===== config.mk =====
export PLATFORM = ihp-sg13g2
export DESIGN_NAME = seq_multiplier
export DESIGN_NICKNAME = d
export VERILOG_FILES = /design/src/rtl/seq_multiplier.sv
export SDC_FILE = /design/constraint.sdc
export NUM_CORES = 1
export LEC_CHECK = 0
export ABC_AREA = 1
export BUFFER_PORTS_ARGS = -buffer_cell sg13g2_buf_4
export CAP_MARGIN = 20
export CORE_AREA = 24 24 110 113
export DETAILED_ROUTE_END_ITERATION = 8
export DIE_AREA = 0 0 134 137
export PLACE_DENSITY_LB_ADDON = 0.12
export REMOVE_ABC_BUFFERS = 1
export SYNTH_ARGS = -nofsm -noshare
export SYNTH_HDL_FRONTEND = slang
export SYNTH_SLANG_ARGS = --single-unit
export TNS_END_PERCENT = 30

===== constraint.sdc =====
create_clock -name clk -period 3.9 [get_ports clk]
set_input_delay 0.78 -clock clk [delete_from_list [all_inputs] [get_ports clk]]
set_output_delay 0.78 -clock clk [all_outputs]
set_load 0.01 [all_outputs]

===== src/rtl/seq_multiplier.sv =====
// seq_multiplier: sequential shift-and-add multiplier, one partial-product
// step per clock. Computes a full 2*WIDTH-bit product of two WIDTH-bit
// operands with a WIDTH-cycle latency from the accepting edge to done.
//
// Optional feature macro: SIGNED_MULT_EN
//   defined   -> sgn=1 treats A/B as two's complement. Magnitudes are formed
//                at capture, the unsigned core runs on them, and the product
//                is negated on the result edge when the signs differ.
//   undefined -> sgn is ignored; all operands are unsigned.
//
// Ports:
//   clk    in   1         sole clock, rising edge
//   rst    in   1         asynchronous active-high reset
//   start  in   1         request a multiply (sampled in IDLE or DONE only)
//   A      in   WIDTH     multiplicand, captured on the accepting edge
//   B      in   WIDTH     multiplier, captured on the accepting edge
//   sgn    in   1         signed operands (only with SIGNED_MULT_EN)
//   busy   out  1         high while iterating
//   done   out  1         one-cycle pulse; P valid from this cycle onward
//   P      out  2*WIDTH   product register, holds until the next result
module seq_multiplier #(
  parameter int WIDTH = 8
) (
  input  logic               clk,
  input  logic               rst,
  input  logic               start,
  input  logic [WIDTH-1:0]   A,
  input  logic [WIDTH-1:0]   B,
  input  logic               sgn,
  output logic               busy,
  output logic               done,
  output logic [2*WIDTH-1:0] P
);

  localparam int CW = (WIDTH > 2) ? $clog2(WIDTH) : 1;
  localparam logic [CW-1:0] LAST_CNT = CW'(WIDTH - 1);

  typedef enum logic [1:0] {
    IDLE = 2'b00,
    RUN  = 2'b01,
    DONE = 2'b10
  } state_t;

  state_t               state_q, state_d;
  logic [WIDTH-1:0]     mcand_q, mcand_d;
  // {accumulator, multiplier}: upper half accumulates, lower half shifts out
  logic [2*WIDTH-1:0]   prod_q, prod_d;
  logic [CW-1:0]        cnt_q, cnt_d;
  logic [2*WIDTH-1:0]   p_q, p_d;

  logic [WIDTH-1:0]     addend;
  logic [WIDTH:0]       sum;
  logic [2*WIDTH-1:0]   step;
  logic [2*WIDTH-1:0]   result;
  logic [WIDTH-1:0]     mag_a, mag_b;

`ifdef SIGNED_MULT_EN
  localparam logic [WIDTH-1:0]   ONE_W  = WIDTH'(1);
  localparam logic [2*WIDTH-1:0] ONE_2W = (2*WIDTH)'(1);
  logic neg_q, neg_d;
  logic res_neg;
`else
  logic unused_sgn;
  assign unused_sgn = sgn;
`endif

  // Operand conditioning at capture
  always_comb begin
`ifdef SIGNED_MULT_EN
    mag_a   = (sgn && A[WIDTH-1]) ? (~A + ONE_W) : A;
    mag_b   = (sgn && B[WIDTH-1]) ? (~B + ONE_W) : B;
    res_neg = sgn & (A[WIDTH-1] ^ B[WIDTH-1]);
`else
    mag_a = A;
    mag_b = B;
`endif
  end

  // One shift-and-add step; the WIDTH+1-bit sum keeps the carry, which
  // becomes the MSB of the shifted {carry, acc, multiplier} register.
  always_comb begin
    addend = prod_q[0] ? mcand_q : '0;
    sum    = {1'b0, prod_q[2*WIDTH-1:WIDTH]} + {1'b0, addend};
    step   = {sum, prod_q[WIDTH-1:1]};
`ifdef SIGNED_MULT_EN
    result = neg_q ? (~step + ONE_2W) : step;
`else
    result = step;
`endif
  end

  always_comb begin
    state_d = state_q;
    mcand_d = mcand_q;
    prod_d  = prod_q;
    cnt_d   = cnt_q;
    p_d     = p_q;
`ifdef SIGNED_MULT_EN
    neg_d   = neg_q;
`endif
    unique case (state_q)
      IDLE, DONE: begin
        if (start) begin
          mcand_d = mag_a;
          prod_d  = {{WIDTH{1'b0}}, mag_b};
          cnt_d   = '0;
`ifdef SIGNED_MULT_EN
          neg_d   = res_neg;
`endif
          state_d = RUN;
        end else if (state_q == DONE) begin
          state_d = IDLE;
        end
      end
      RUN: begin
        prod_d = step;
        cnt_d  = cnt_q + CW'(1);
        if (cnt_q == LAST_CNT) begin
          p_d     = result;
          state_d = DONE;
        end
      end
      default: state_d = IDLE;
    endcase
  end

  always_ff @(posedge clk or posedge rst) begin
    if (rst) begin
      state_q <= IDLE;
      mcand_q <= '0;
      prod_q  <= '0;
      cnt_q   <= '0;
      p_q     <= '0;
`ifdef SIGNED_MULT_EN
      neg_q   <= 1'b0;
`endif
    end else begin
      state_q <= state_d;
      mcand_q <= mcand_d;
      prod_q  <= prod_d;
      cnt_q   <= cnt_d;
      p_q     <= p_d;
`ifdef SIGNED_MULT_EN
      neg_q   <= neg_d;
`endif
    end
  end

  assign busy = (state_q == RUN);
  assign done = (state_q == DONE);
  assign P    = p_q;

endmodule


===== ihp-sg13g2_excerpts/config.mk =====
# Excerpt of ihp-sg13g2/config.mk
# A value set with ?= is a default, which the design's own settings replace.
export DONT_USE_CELLS += \
sg13g2_lgcp_1 \
sg13g2_sighold \
sg13g2_slgcp_1 \
sg13g2_dfrbp_2
export IO_PLACER_V ?= Metal2
export IO_PLACER_H ?= Metal3
export MIN_ROUTING_LAYER    ?= Metal2
export MAX_ROUTING_LAYER    ?= Metal5

===== ihp-sg13g2_excerpts/tech.lef =====
# Excerpt of ihp-sg13g2/lef/sg13g2_tech.lef
LAYER Metal2
  TYPE ROUTING ;
  DIRECTION VERTICAL ;
  PITCH 0.48 ;
  WIDTH 0.20 ;
END Metal2
LAYER Metal3
  TYPE ROUTING ;
  DIRECTION HORIZONTAL ;
  PITCH 0.42 ;
  WIDTH 0.20 ;
END Metal3
LAYER Metal4
  TYPE ROUTING ;
  DIRECTION VERTICAL ;
  PITCH 0.48 ;
  WIDTH 0.20 ;
END Metal4
LAYER Metal5
  TYPE ROUTING ;
  DIRECTION HORIZONTAL ;
  PITCH 0.42 ;
  WIDTH 0.20 ;
END Metal5
# Excerpt of ihp-sg13g2/lef/sg13g2_stdcell.lef
SITE CoreSite
  CLASS CORE ;
  SIZE 0.48 BY 3.78 ;
END CoreSite

===== ihp-sg13g2_excerpts/setRC.tcl =====
# Excerpt of ihp-sg13g2/setRC.tcl
# kohm/um and pF/um, for estimates until the routed wires are extracted.
set_layer_rc -layer Metal2 -resistance 2.53519E-03 -capacitance 1.69121E-04
set_layer_rc -layer Metal3 -resistance 1.54329E-03 -capacitance 1.82832E-04
set_layer_rc -layer Metal4 -resistance 6.31424E-04 -capacitance 1.66454E-04
set_layer_rc -layer Metal5 -resistance 6.84051E-04 -capacitance 8.57431E-05
set_wire_rc -signal -resistance 2.07259E-03 -capacitance 1.73072E-04
set_wire_rc -clock -resistance 2.48603E-03 -capacitance 1.44812E-04

===== ihp-sg13g2_excerpts/cells.lib =====
/* Excerpt of the cell library that the flow read, with its values unchanged. It holds, for a
   selection of cell families, the type with the most instances after synthesis of run 1. It also
   covers part of the worst setup path after layout of run 1. Delay tables are given for some arcs
   of that path. Everything else is left out. */
/* ihp-sg13g2/lib/sg13g2_stdcell_typ_1p20V_25C.lib */
library (sg13g2_stdcell_typ_1p20V_25C) {
  delay_model : table_lookup;
  capacitive_load_unit (1,pf);
  leakage_power_unit : "1pW";
  time_unit : "1ns";
  voltage_unit : "1V";
  input_threshold_pct_fall : 50;
  input_threshold_pct_rise : 50;
  nom_temperature : 25;
  nom_voltage : 1.2;
  output_threshold_pct_fall : 50;
  output_threshold_pct_rise : 50;
  slew_lower_threshold_pct_fall : 20;
  slew_lower_threshold_pct_rise : 20;
  slew_upper_threshold_pct_fall : 80;
  slew_upper_threshold_pct_rise : 80;
  operating_conditions (sg13g2_stdcell_typ_1p20V_25C) {
    process : 1;
    temperature : 25;
    voltage : 1.2;
  }
  lu_table_template (TIMING_DELAY_7x7ds1) {
    variable_1 : input_net_transition;
    variable_2 : total_output_net_capacitance;
  }
  cell (sg13g2_a21oi_1) {
    area : 9.072;
    cell_leakage_power : 114.477;
    pin (Y) {
      direction : "output";
      function : "!((A1*A2)+B1)";
    }
    pin (A1) {
      direction : "input";
      capacitance : 0.00301392;
      rise_capacitance : 0.00298592;
      fall_capacitance : 0.00304192;
    }
    pin (A2) {
      direction : "input";
      capacitance : 0.00304949;
      rise_capacitance : 0.00309582;
      fall_capacitance : 0.00300316;
    }
    pin (B1) {
      direction : "input";
      capacitance : 0.00287829;
      rise_capacitance : 0.0029488;
      fall_capacitance : 0.00280779;
    }
  }
  cell (sg13g2_buf_4) {
    area : 14.5152;
    pin (X) {
      direction : "output";
      function : "A";
      timing () {
        related_pin : "A";
        timing_sense : positive_unate;
        timing_type : combinational;
        cell_rise (TIMING_DELAY_7x7ds1) {
          index_1 ("0.0186, 0.0966, 0.174, 0.3294, 0.6408, 1.263, 2.5074");
          index_2 ("0.001, 0.0936, 0.156, 0.2592, 0.432, 0.72, 1.2");
          values ( \
            "0.0708627, 0.146472, 0.190494, 0.262318, 0.382614, 0.582578, 0.915767", \
            "0.112562, 0.189354, 0.233147, 0.305124, 0.425221, 0.625319, 0.958699", \
            "0.142069, 0.221334, 0.264958, 0.336668, 0.456993, 0.657009, 0.989728", \
            "0.186016, 0.270647, 0.313167, 0.384914, 0.504516, 0.704125, 1.03711", \
            "0.250398, 0.343617, 0.387176, 0.458528, 0.576566, 0.774763, 1.10751", \
            "0.343592, 0.452729, 0.497676, 0.567669, 0.685707, 0.882699, 1.21466", \
            "0.476174, 0.609273, 0.659483, 0.731131, 0.84833, 1.04444, 1.3752" \
          );
        }
      }
    }
    pin (A) {
      direction : "input";
      capacitance : 0.00370215;
      rise_capacitance : 0.0038592;
      fall_capacitance : 0.00354511;
    }
  }
  cell (sg13g2_dfrbpq_1) {
    area : 48.9888;
    cell_leakage_power : 510.516;
    pin (Q) {
      direction : "output";
      function : "IQ";
      timing () {
        related_pin : "CLK";
        timing_sense : non_unate;
        timing_type : rising_edge;
        cell_rise (TIMING_DELAY_7x7ds1) {
          index_1 ("0.0186, 0.0966, 0.174, 0.3294, 0.6408, 1.263, 2.5074");
          index_2 ("0.001, 0.0234, 0.039, 0.0648, 0.108, 0.18, 0.3");
          values ( \
            "0.156312, 0.221556, 0.264872, 0.336742, 0.456284, 0.655461, 0.98727", \
            "0.193883, 0.259702, 0.303134, 0.374646, 0.494267, 0.693571, 1.02603", \
            "0.219552, 0.28525, 0.328671, 0.400172, 0.519756, 0.718981, 1.05283", \
            "0.258003, 0.323679, 0.367198, 0.438686, 0.558207, 0.75734, 1.0894", \
            "0.313349, 0.378983, 0.422406, 0.494019, 0.613563, 0.812697, 1.14462", \
            "0.389671, 0.455303, 0.498808, 0.570266, 0.689911, 0.889149, 1.22102", \
            "0.492522, 0.55849, 0.601935, 0.673454, 0.793027, 0.992345, 1.32417" \
          );
        }
      }
    }
    pin (CLK) {
      direction : "input";
      capacitance : 0.00276968;
      rise_capacitance : 0.00296935;
      fall_capacitance : 0.00253673;
    }
    pin (D) {
      direction : "input";
      capacitance : 0.00141962;
      rise_capacitance : 0.00140953;
      fall_capacitance : 0.00142972;
    }
    pin (RESET_B) {
      direction : "input";
      capacitance : 0.00508666;
      rise_capacitance : 0.00509659;
      fall_capacitance : 0.00507838;
    }
    ff (IQ,IQN) {
      clear : "RESET_B'";
      clocked_on : "CLK";
      next_state : "D";
    }
  }
  cell (sg13g2_inv_1) {
    area : 5.4432;
    cell_leakage_power : 63.0032;
    pin (Y) {
      direction : "output";
      function : "!(A)";
    }
    pin (A) {
      direction : "input";
      capacitance : 0.00286745;
      rise_capacitance : 0.0029192;
      fall_capacitance : 0.00281571;
    }
  }
  cell (sg13g2_nand2_1) {
    area : 7.2576;
    cell_leakage_power : 81.2456;
    pin (Y) {
      direction : "output";
      function : "!(A*B)";
    }
    pin (A) {
      direction : "input";
      capacitance : 0.00288593;
      rise_capacitance : 0.00292764;
      fall_capacitance : 0.00284422;
    }
    pin (B) {
      direction : "input";
      capacitance : 0.00297812;
      rise_capacitance : 0.00309603;
      fall_capacitance : 0.0028602;
    }
  }
  cell (sg13g2_nor2_1) {
    area : 7.2576;
    pin (Y) {
      direction : "output";
      function : "!(A+B)";
      timing () {
        related_pin : "B";
        timing_sense : negative_unate;
        timing_type : combinational;
        cell_rise (TIMING_DELAY_7x7ds1) {
          index_1 ("0.0186, 0.0966, 0.174, 0.3294, 0.6408, 1.263, 2.5074");
          index_2 ("0.001, 0.0234, 0.039, 0.0648, 0.108, 0.18, 0.3");
          values ( \
            "0.0354437, 0.167884, 0.257977, 0.406183, 0.654438, 1.06774, 1.75696", \
            "0.0583183, 0.203188, 0.293381, 0.442158, 0.690831, 1.10461, 1.79402", \
            "0.0706742, 0.236449, 0.327929, 0.476635, 0.725244, 1.14, 1.82824", \
            "0.0875366, 0.294866, 0.395804, 0.54924, 0.798443, 1.21217, 1.90141", \
            "0.110238, 0.382659, 0.507416, 0.682432, 0.944948, 1.36212, 2.05097", \
            "0.139966, 0.503209, 0.664244, 0.885028, 1.19355, 1.64636, 2.34522", \
            "0.178398, 0.659607, 0.878351, 1.16965, 1.5666, 2.11326, 2.89652" \
          );
        }
      }
    }
    pin (A) {
      direction : "input";
      capacitance : 0.00304068;
      rise_capacitance : 0.00301218;
      fall_capacitance : 0.00306918;
    }
    pin (B) {
      direction : "input";
      capacitance : 0.00291906;
      rise_capacitance : 0.00299277;
      fall_capacitance : 0.00284534;
    }
  }
}

### The excerpt's cells in the synthesized netlist of run 1

Instances and area:

| cell | number | area of all instances (sq um) |
|---|---|---|
| dfrbpq_1 | 45 | 2204.5 |
| nand2_1 | 32 | 232.2 |
| inv_1 | 20 | 108.9 |
| a21oi_1 | 15 | 136.1 |
| nor2_1 | 11 | 79.8 |
| other types (14) | 86 | 990.5 |
| all cells | 209 | 3752.0 |

### Worst setup path after layout of run 1, arc by arc

Extracted parasitics: loads include the wires, and delays are computed at the effective capacitance, not at the whole load.

| start of the path | value |
|---|---|
| kind | register to output |
| launch clock arrival | 0.2254 ns |

Arc by arc:

| cell | arc | edge in and out | wire delay to the input (ns) | input transition (ns) | load (pF) | arc delay (ns) |
|---|---|---|---|---|---|---|
| dfrbpq_1 | CLK -> Q | rise -> rise | 0.0000 | 0.0445 | 0.0074 | 0.1875 |
| inv_1 | A -> Y | rise -> fall | 0.0001 | 0.0404 | 0.0072 | 0.0417 |
| nor2_1 | B -> Y | fall -> rise | 0.0001 | 0.0313 | 0.0380 | 0.2574 |
| buf_4 | A -> X | rise -> rise | 0.0007 | 0.3213 | 0.0124 | 0.1940 |

| end of the path | value |
|---|---|
| data arrival time | 0.9071 ns |
| data required time | 3.1200 ns |
| slack | 2.2129 ns |

==> summary.md, run 1 <==
| Metric | Value |
|---|---|
| Status | `finished, final reports clean` |
| Setup crit end kind | `primary output` |
| Metal4 Track Usage GR | `0` |
| Initial Util | `0.525` |
| Synthesis warning total | `1` |
| HP Class | `register to register` |
| H-tree Lvls | `3` |
| Pwr/cell area | `approximately 410 mW/mm^2` |
| Global route hottest layer | `Metal2` |
| Slew Limit Fails | `0` |
| Post-CTS repair timing setup buffer count | `0` |
| Final hold violations | `0` |
| Die Y-Extent | `137 um` |
| Via count | `1527` |
| Aggregate global-route resource usage | `0.0500` |
| Avg Cell Area, Syn | `18.0 um^2` |
| CP startpoint | `state_q[0]$_DFFE_PP0P_` |
| Routed WL | `around 6.3 mm` |
| Fin Clk Skew | `0.00624 ns` |
| Die width | `134 um` |
| Unrepaired setup endpoints after global routing | `false` |
| Top cells by area, synth | `dfrbpq_1 (59%), nand2_1 (6.2%), mux2_1 (5.3%)` |
| Post-CTS Hold Fix Bufs | `0` |
| GPL Wtd Cong | `0.491` |
| Tcrit/Tclk final | `0.433` |
| Initial antenna violation count | `0` |
| Post-synthesis sequential area ratio | `0.588` |
| Worst hold endpoint | `P[13]$_DFFE_PP0P_` |
| 1st-pass router iterations | `4` |
| Largest net degree at the start of global routing | `9` |
| Worst-Skew Late Latency | `0.23 ns` |
| Clock Sinks | `45` |
| DR WL Metal3 | `2.90 mm` |
| Hold path depth | `2` |
| Die ar. | `0.0184 mm^2` |
| Final setup fails | `0` |
| CTS tree | `built` |
| Max FO, Critical Path | `7` |
| Root Buffer | `buf_4` |
| Pleak | `192 nW` |
| Routed wl Metal4 | `just over 80 um` |
| N_diodes | `0` |
| Wl on Metal2 | `3.34 mm` |
| Max Cap Violations | `0` |
| First-pass GRT wire length | `10.2 mm` |
| Worst path slowest cell | `nor2_1` |
| Overall power | `1.82 mW` |
| Synth area leader | `dfrbpq_1` |
| Post-CTS resize count | `0` |
| Crit Path Category | `register to primary output` |
| Post-layout util | `0.628` |
| Synth top area share | `0.588` |
| Taps Inserted | `0` |
| Dpl hpwl | `5.00 mm` |
| Total gr overflow | `0` |
| Average wire per standard cell | `approximately 23 um` |
| Max stage delay on crit path | `0.26 ns` |
| Worst-path cell chain | `inv_1, nor2_1, buf_4` |
| Longest Clk Path Bufs | `2` |
| Antenna-violating nets left | `0` |
| Port Buffer Count | `36` |
| Reg2reg start | `state_q[0]$_DFFE_PP0P_` |
| Nets | `288` |
| Worst Reg-to-Reg Cells | `8` |
| Fmax | `0.593 GHz` |
| Fraction of layout instances using a drive strength above 1 | `0.216` |
| Detailed-route DRC error count | `0` |
| CTS Buf Count | `9` |
| Max-slew headroom | `0.872` |
| # rows | `22` |
| Arrival time worst endpoint | `~0.91 ns` |
| Reg2Reg Setup Slack | `2.34 ns` |
| Clock Pin Slew Worst Setup and Hold Paths | `0.05 ns` |
| Yosys reg bits | `45` |
| Worst slew pin tran | `between 0.3 and 0.4 ns` |
| Pins over their fanout limit | `0` |
| GR Metal3 Demand/Resource | `0.0820` |
| TNS Setup | `0 ns` |
| Critical path data required time | `3.12 ns` |
| Distinct cells, synth | `19` |
| Startpoint Class | `register` |
| IO Count | `38` |
| Hold Startpoint | `P[13]$_DFFE_PP0P_` |
| Area Overhead vs Synth | `19.6%` |
| Worst VDD drop | `about 5200 uV` |
| Iteration-0 DRC Markers | `54` |
| Post-route minimum period | `1.69 ns` |
| Number of global-route vias before repair | `1580` |
| Global Route Metal2 Usage | `0.122` |
| Cell Area, Synth | `around 0.0038 mm^2` |
| Core area | `0.00715 mm^2` |
| Mapped Cells | `209` |
| Vias per inst | `5.68` |
| Worst reg2reg endpoint | `P[13]$_DFFE_PP0P_` |
-- cells by family after synthesis --
| kind of cell | count (synthesis) | share of synthesized area |
|---|---|---|
| compound gates | 39 | 0.103 |
| xor+xnor | 8 | 0.0309 |
| buf+inv | 28 | 0.0498 |
| flops | 45 | 0.588 |
| mux | 11 | 0.0532 |
| simple gates | 78 | 0.175 |
-- how the worst max path moves through the flow --
stage	to	slack [ns]
3_3_place_gp	mcand_q[6]$_DFFE_PP0P_	2.05
3_5_place_dp	P[14]$_DFFE_PP0P_	2.05
5_1_grt	P[11]$_DFFE_PP0P_	2.08
6_report	busy	2.21
4_1_cts	busy	2.16
2_1_floorplan	P[10]$_DFFE_PP0P_	1.89
-- cell usage after synthesis, drive strengths merged --
cell type	n
o21ai	15
nor2b	8
nor3	5
xnor2	5
mux2	11
buf	8
xor2	3
a22oi	4
nand3	11
inv	20
a21oi	15
dfrbpq	45
nor2	11
a221oi	5
nand2	43
-- worst max-delay path, delay by kind of cell, from the launching register on --
family / cells / cell delay, ns
AND/OR/NAND/NOR: 1 / 0.26
buffers and inverters: 2 / 0.23
flip-flops: 1 / 0.19
-- sequential cells by signal (all words and copies together), names as in the netlist --
name and cells:
cnt_q 3, prod_q 16, state_q 2, mcand_q 8, P 16
-- area by class of cell --
type / instances / area [um^2]
multi-input cells: 136 / 1360
clock buffers: 9 / 131
repair buffers: 56 / 668
flip-flops and latches: 45 / 2200
inverters: 20 / 109
fillers: 367 / 2660
clock inverters: 3 / 16.3
-- power breakdown --
group,internal [mW],switching (mW)
Sequential,0.925,0.0806
Combinational,0.294,0.334
Clock,0.0871,0.0997
Total,1.31,0.515
-- layer usage --
layer,vias to the layer above,share of wire
Metal4,0,0.013
Metal5,-,0
Metal3,16,0.46
Metal2,660,0.53
Metal1,851,-
-- through the flow --
stage / hold WS (ns) / instance area [um^2] / setup WS [ns] / cells
floorplan: 0.272 / 3670 / 1.89 / 201
global route: 0.320 / 4490 / 2.08 / 269
global placement: 0.280 / 4340 / 2.05 / 257
detailed placement: 0.285 / 4340 / 2.05 / 257
CTS: 0.300 / 4490 / 2.16 / 269
finish: 0.298 / 4490 / 2.21 / 269
-- cell usage in the layout, fill, tap and decap left out, drive strengths merged --
cell type  instances
nor3               5
xnor2              5
o21ai             15
mux2              11
buf               65
a21oi             15
nor2b              8
a22oi              4
dfrbpq            45
inv               23
a221oi             5
nor2              11
xor2               3
nand2             43
nand3             11
No activity file was read; power rests on OpenSTA's default activity.
==> run 2, diff against run 1 <==
==> constraint.sdc (replaced) <==
create_clock -name clk -period 1.6 [get_ports clk]
set_input_delay 0.32 -clock clk [delete_from_list [all_inputs] [get_ports clk]]
set_output_delay 0.32 -clock clk [all_outputs]
set_load 0.01 [all_outputs]
==> summary.md, run 2 (synthesis gave the netlist of run 1 again) <==
| Metric | Value |
|---|---|
| Status | `finished, final reports clean` |
| Routed WL | `between 6 and 7 mm` |
| Aggregate global-route resource usage | `0.0510` |
| H-tree Lvls | `3` |
| Die width | `134 um` |
| Via count | `1592` |
| Startpoint Class | `register` |
| Unrepaired setup endpoints after global routing | `false` |
| Fraction of layout instances using a drive strength above 1 | `0.223` |
| Setup ws final | `0.172 ns` |
| Worst path slowest cell | `dfrbpq_1` |
| Pleak | `189 nW` |
| CTS tree | `built` |
| Max FO, Critical Path | `6` |
| Place WS | `between 0.15 and 0.2 ns` |
| Fin Clk Skew | `0.00350 ns` |
| Tcrit/Tclk final | `0.893` |
| Post-layout util | `0.635` |
| Reg2reg start | `prod_q[0]$_DFFE_PP0P_` |
| Pins over their fanout limit | `0` |
| Worst Reg-to-Reg Cells | `16` |
| GPL Wtd Cong | `0.494` |
| N_diodes | `0` |
| Number of global-route vias before repair | `between 1500 and 2000` |
| Die Y-Extent | `137 um` |
| Post-CTS resize count | `0` |
| Max Cap Violations | `0` |
| GR Metal3 Demand/Resource | `0.0861` |
| First-pass GRT wire length | `10.3 mm` |
| 1st-pass router iterations | `4` |
| Antenna-violating nets left | `0` |
| Iteration-0 DRC Markers | `63` |
| Total gr overflow | `0` |
| Taps Inserted | `0` |
| Post-route minimum period | `1.43 ns` |
| Nets | `292` |
| Longest Clk Path Bufs | `2` |
| Final hold violations | `0` |
| Pwr/cell area | `982 mW/mm^2` |
| Most frequent cells in the layout | `dfrbpq_1 (45), buf_4 (45), nand2_1 (32)` |
| Max-slew headroom | `0.905` |
| Worst setup path end | `P[15]$_DFFE_PP0P_` |
| Worst VDD drop | `7280 uV` |
| CP startpoint | `prod_q[0]$_DFFE_PP0P_` |
| Clock Pin Slew Worst Setup and Hold Paths | `0.04 ns` |
| Global route hottest layer | `Metal2` |
| Core area | `0.00715 mm^2` |
| Metal4 Track Usage GR | `0` |
| Worst-path cell chain | `nand3_1, o21ai_1, nand2_1, nand2_2, nand2_2, nand2_2, nand2_2, nand2_2, nand2_2, nand2_2, nand2_2, nand2_2, nand2_2, nand2_2, nand2_1, nand2_1` |
| Fmax | `0.700 GHz` |
| Die ar. | `0.0184 mm^2` |
| Vias per inst | `slightly below 6` |
| Worst slew pin tran | `0.238 ns` |
| Port Buffer Count | `36` |
| Crit path top cell by count | `nand2_2` |
| Average wire per standard cell | `23.5 um` |
| Reg2Reg Setup Slack | `0.17 ns` |
| Initial Util | `0.525` |
| Largest net degree at the start of global routing | `9` |
| Global Route Metal2 Usage | `0.121` |
| Root Buffer | `buf_4` |
| Arrival time worst endpoint | `1.54 ns` |
| Clock Sinks | `between 40 and 50` |
| Critical path data required time | `1.71 ns` |
| Area Overhead vs Synth | `20.9%` |
| Initial antenna violation count | `0` |
| Slew Limit Fails | `0` |
| Crit Path Category | `register to register` |
| Detailed-route DRC error count | `0` |
| Worst reg2reg endpoint | `P[15]$_DFFE_PP0P_` |
| IO Count | `38` |
| TNS Setup | `0 ns` |
| Worst-Skew Late Latency | `0.23 ns` |
| Final setup fails | `0` |
| # rows | `22` |
| Max stage delay on crit path | `about 0.25 ns` |
| CTS Buf Count | `9` |
| HP Class | `input pin to register` |
| Post-CTS repair timing setup buffer count | `0` |
| Setup crit end kind | `register` |
| Post-CTS Hold Fix Bufs | `0` |
| Dpl hpwl | `5.02 mm` |
run 2: changes by cell type in the layout (fill, tap and decap cells not counted):
cell	change
buf_2	+2
buf_8	+1
buf_1	+1
run 2: per-layer routing:
| layer | wire [um] | vias up | share of wire |
|---|---|---|---|
| Metal1 | - | 856 | - |
| Metal2 | 3260 | 716 | 0.51 |
| Metal3 | 3010 | 20 | 0.47 |
| Metal4 | 151 | 0 | 0.024 |
| Metal5 | 0 | - | 0 |
run 2: how the worst min path moves through the flow:
stage / startpoint / to / cells after the start
after floorplan: cnt_q[2]$_DFFE_PP0P_ / cnt_q[2]$_DFFE_PP0P_ / 2
after global placement: P[13]$_DFFE_PP0P_ / P[13]$_DFFE_PP0P_ / 2
after detailed placement: P[11]$_DFFE_PP0P_ / P[11]$_DFFE_PP0P_ / 2
after CTS: A[6] / mcand_q[6]$_DFFE_PP0P_ / 2
after global routing: A[2] / mcand_q[2]$_DFFE_PP0P_ / 2
final: A[6] / mcand_q[6]$_DFFE_PP0P_ / 2
run 2: stage by stage:
| stage | area (um^2) | power, mW | hold slack, ns | std cells |
|---|---|---|---|---|
| 6_report | 4540 | 4.46 | 0.281 | 273 |
| 5_1_grt | 4540 | 4.77 | 0.250 | 273 |
| 4_1_cts | 4540 | 4.50 | 0.270 | 273 |
| 3_5_place_dp | 4390 | 4.04 | 0.286 | 261 |
| 3_3_place_gp | 4390 | 4.00 | 0.281 | 261 |
| 2_1_floorplan | 3670 | 3.44 | 0.272 | 201 |
run 2: layout make-up:
cell class | count | area (um^2)
inverter | 20 | 109
sequential | 45 | 2200
multi-input combinational | 136 | 1360
fill | 376 | 2610
clock inverter | 3 | 16.3
clock buffer | 9 | 131
timing repair buffer | 60 | 717
run 2: report_power, final:
| group | internal [mW] | total (mW) | switching [mW] |
|---|---|---|---|
| clock | 0.212 | 0.454 | 0.241 |
| combinational | 0.725 | 1.55 | 0.824 |
| sequential | 2.26 | 2.45 | 0.199 |
run 2: critical path, delay by kind of cell (launching register included):
family / cells / cell delay, ns
AOI/OAI and AO/OA: 1 / 0.17
and+or+nand+nor: 15 / 0.90
DFF: 1 / 0.25
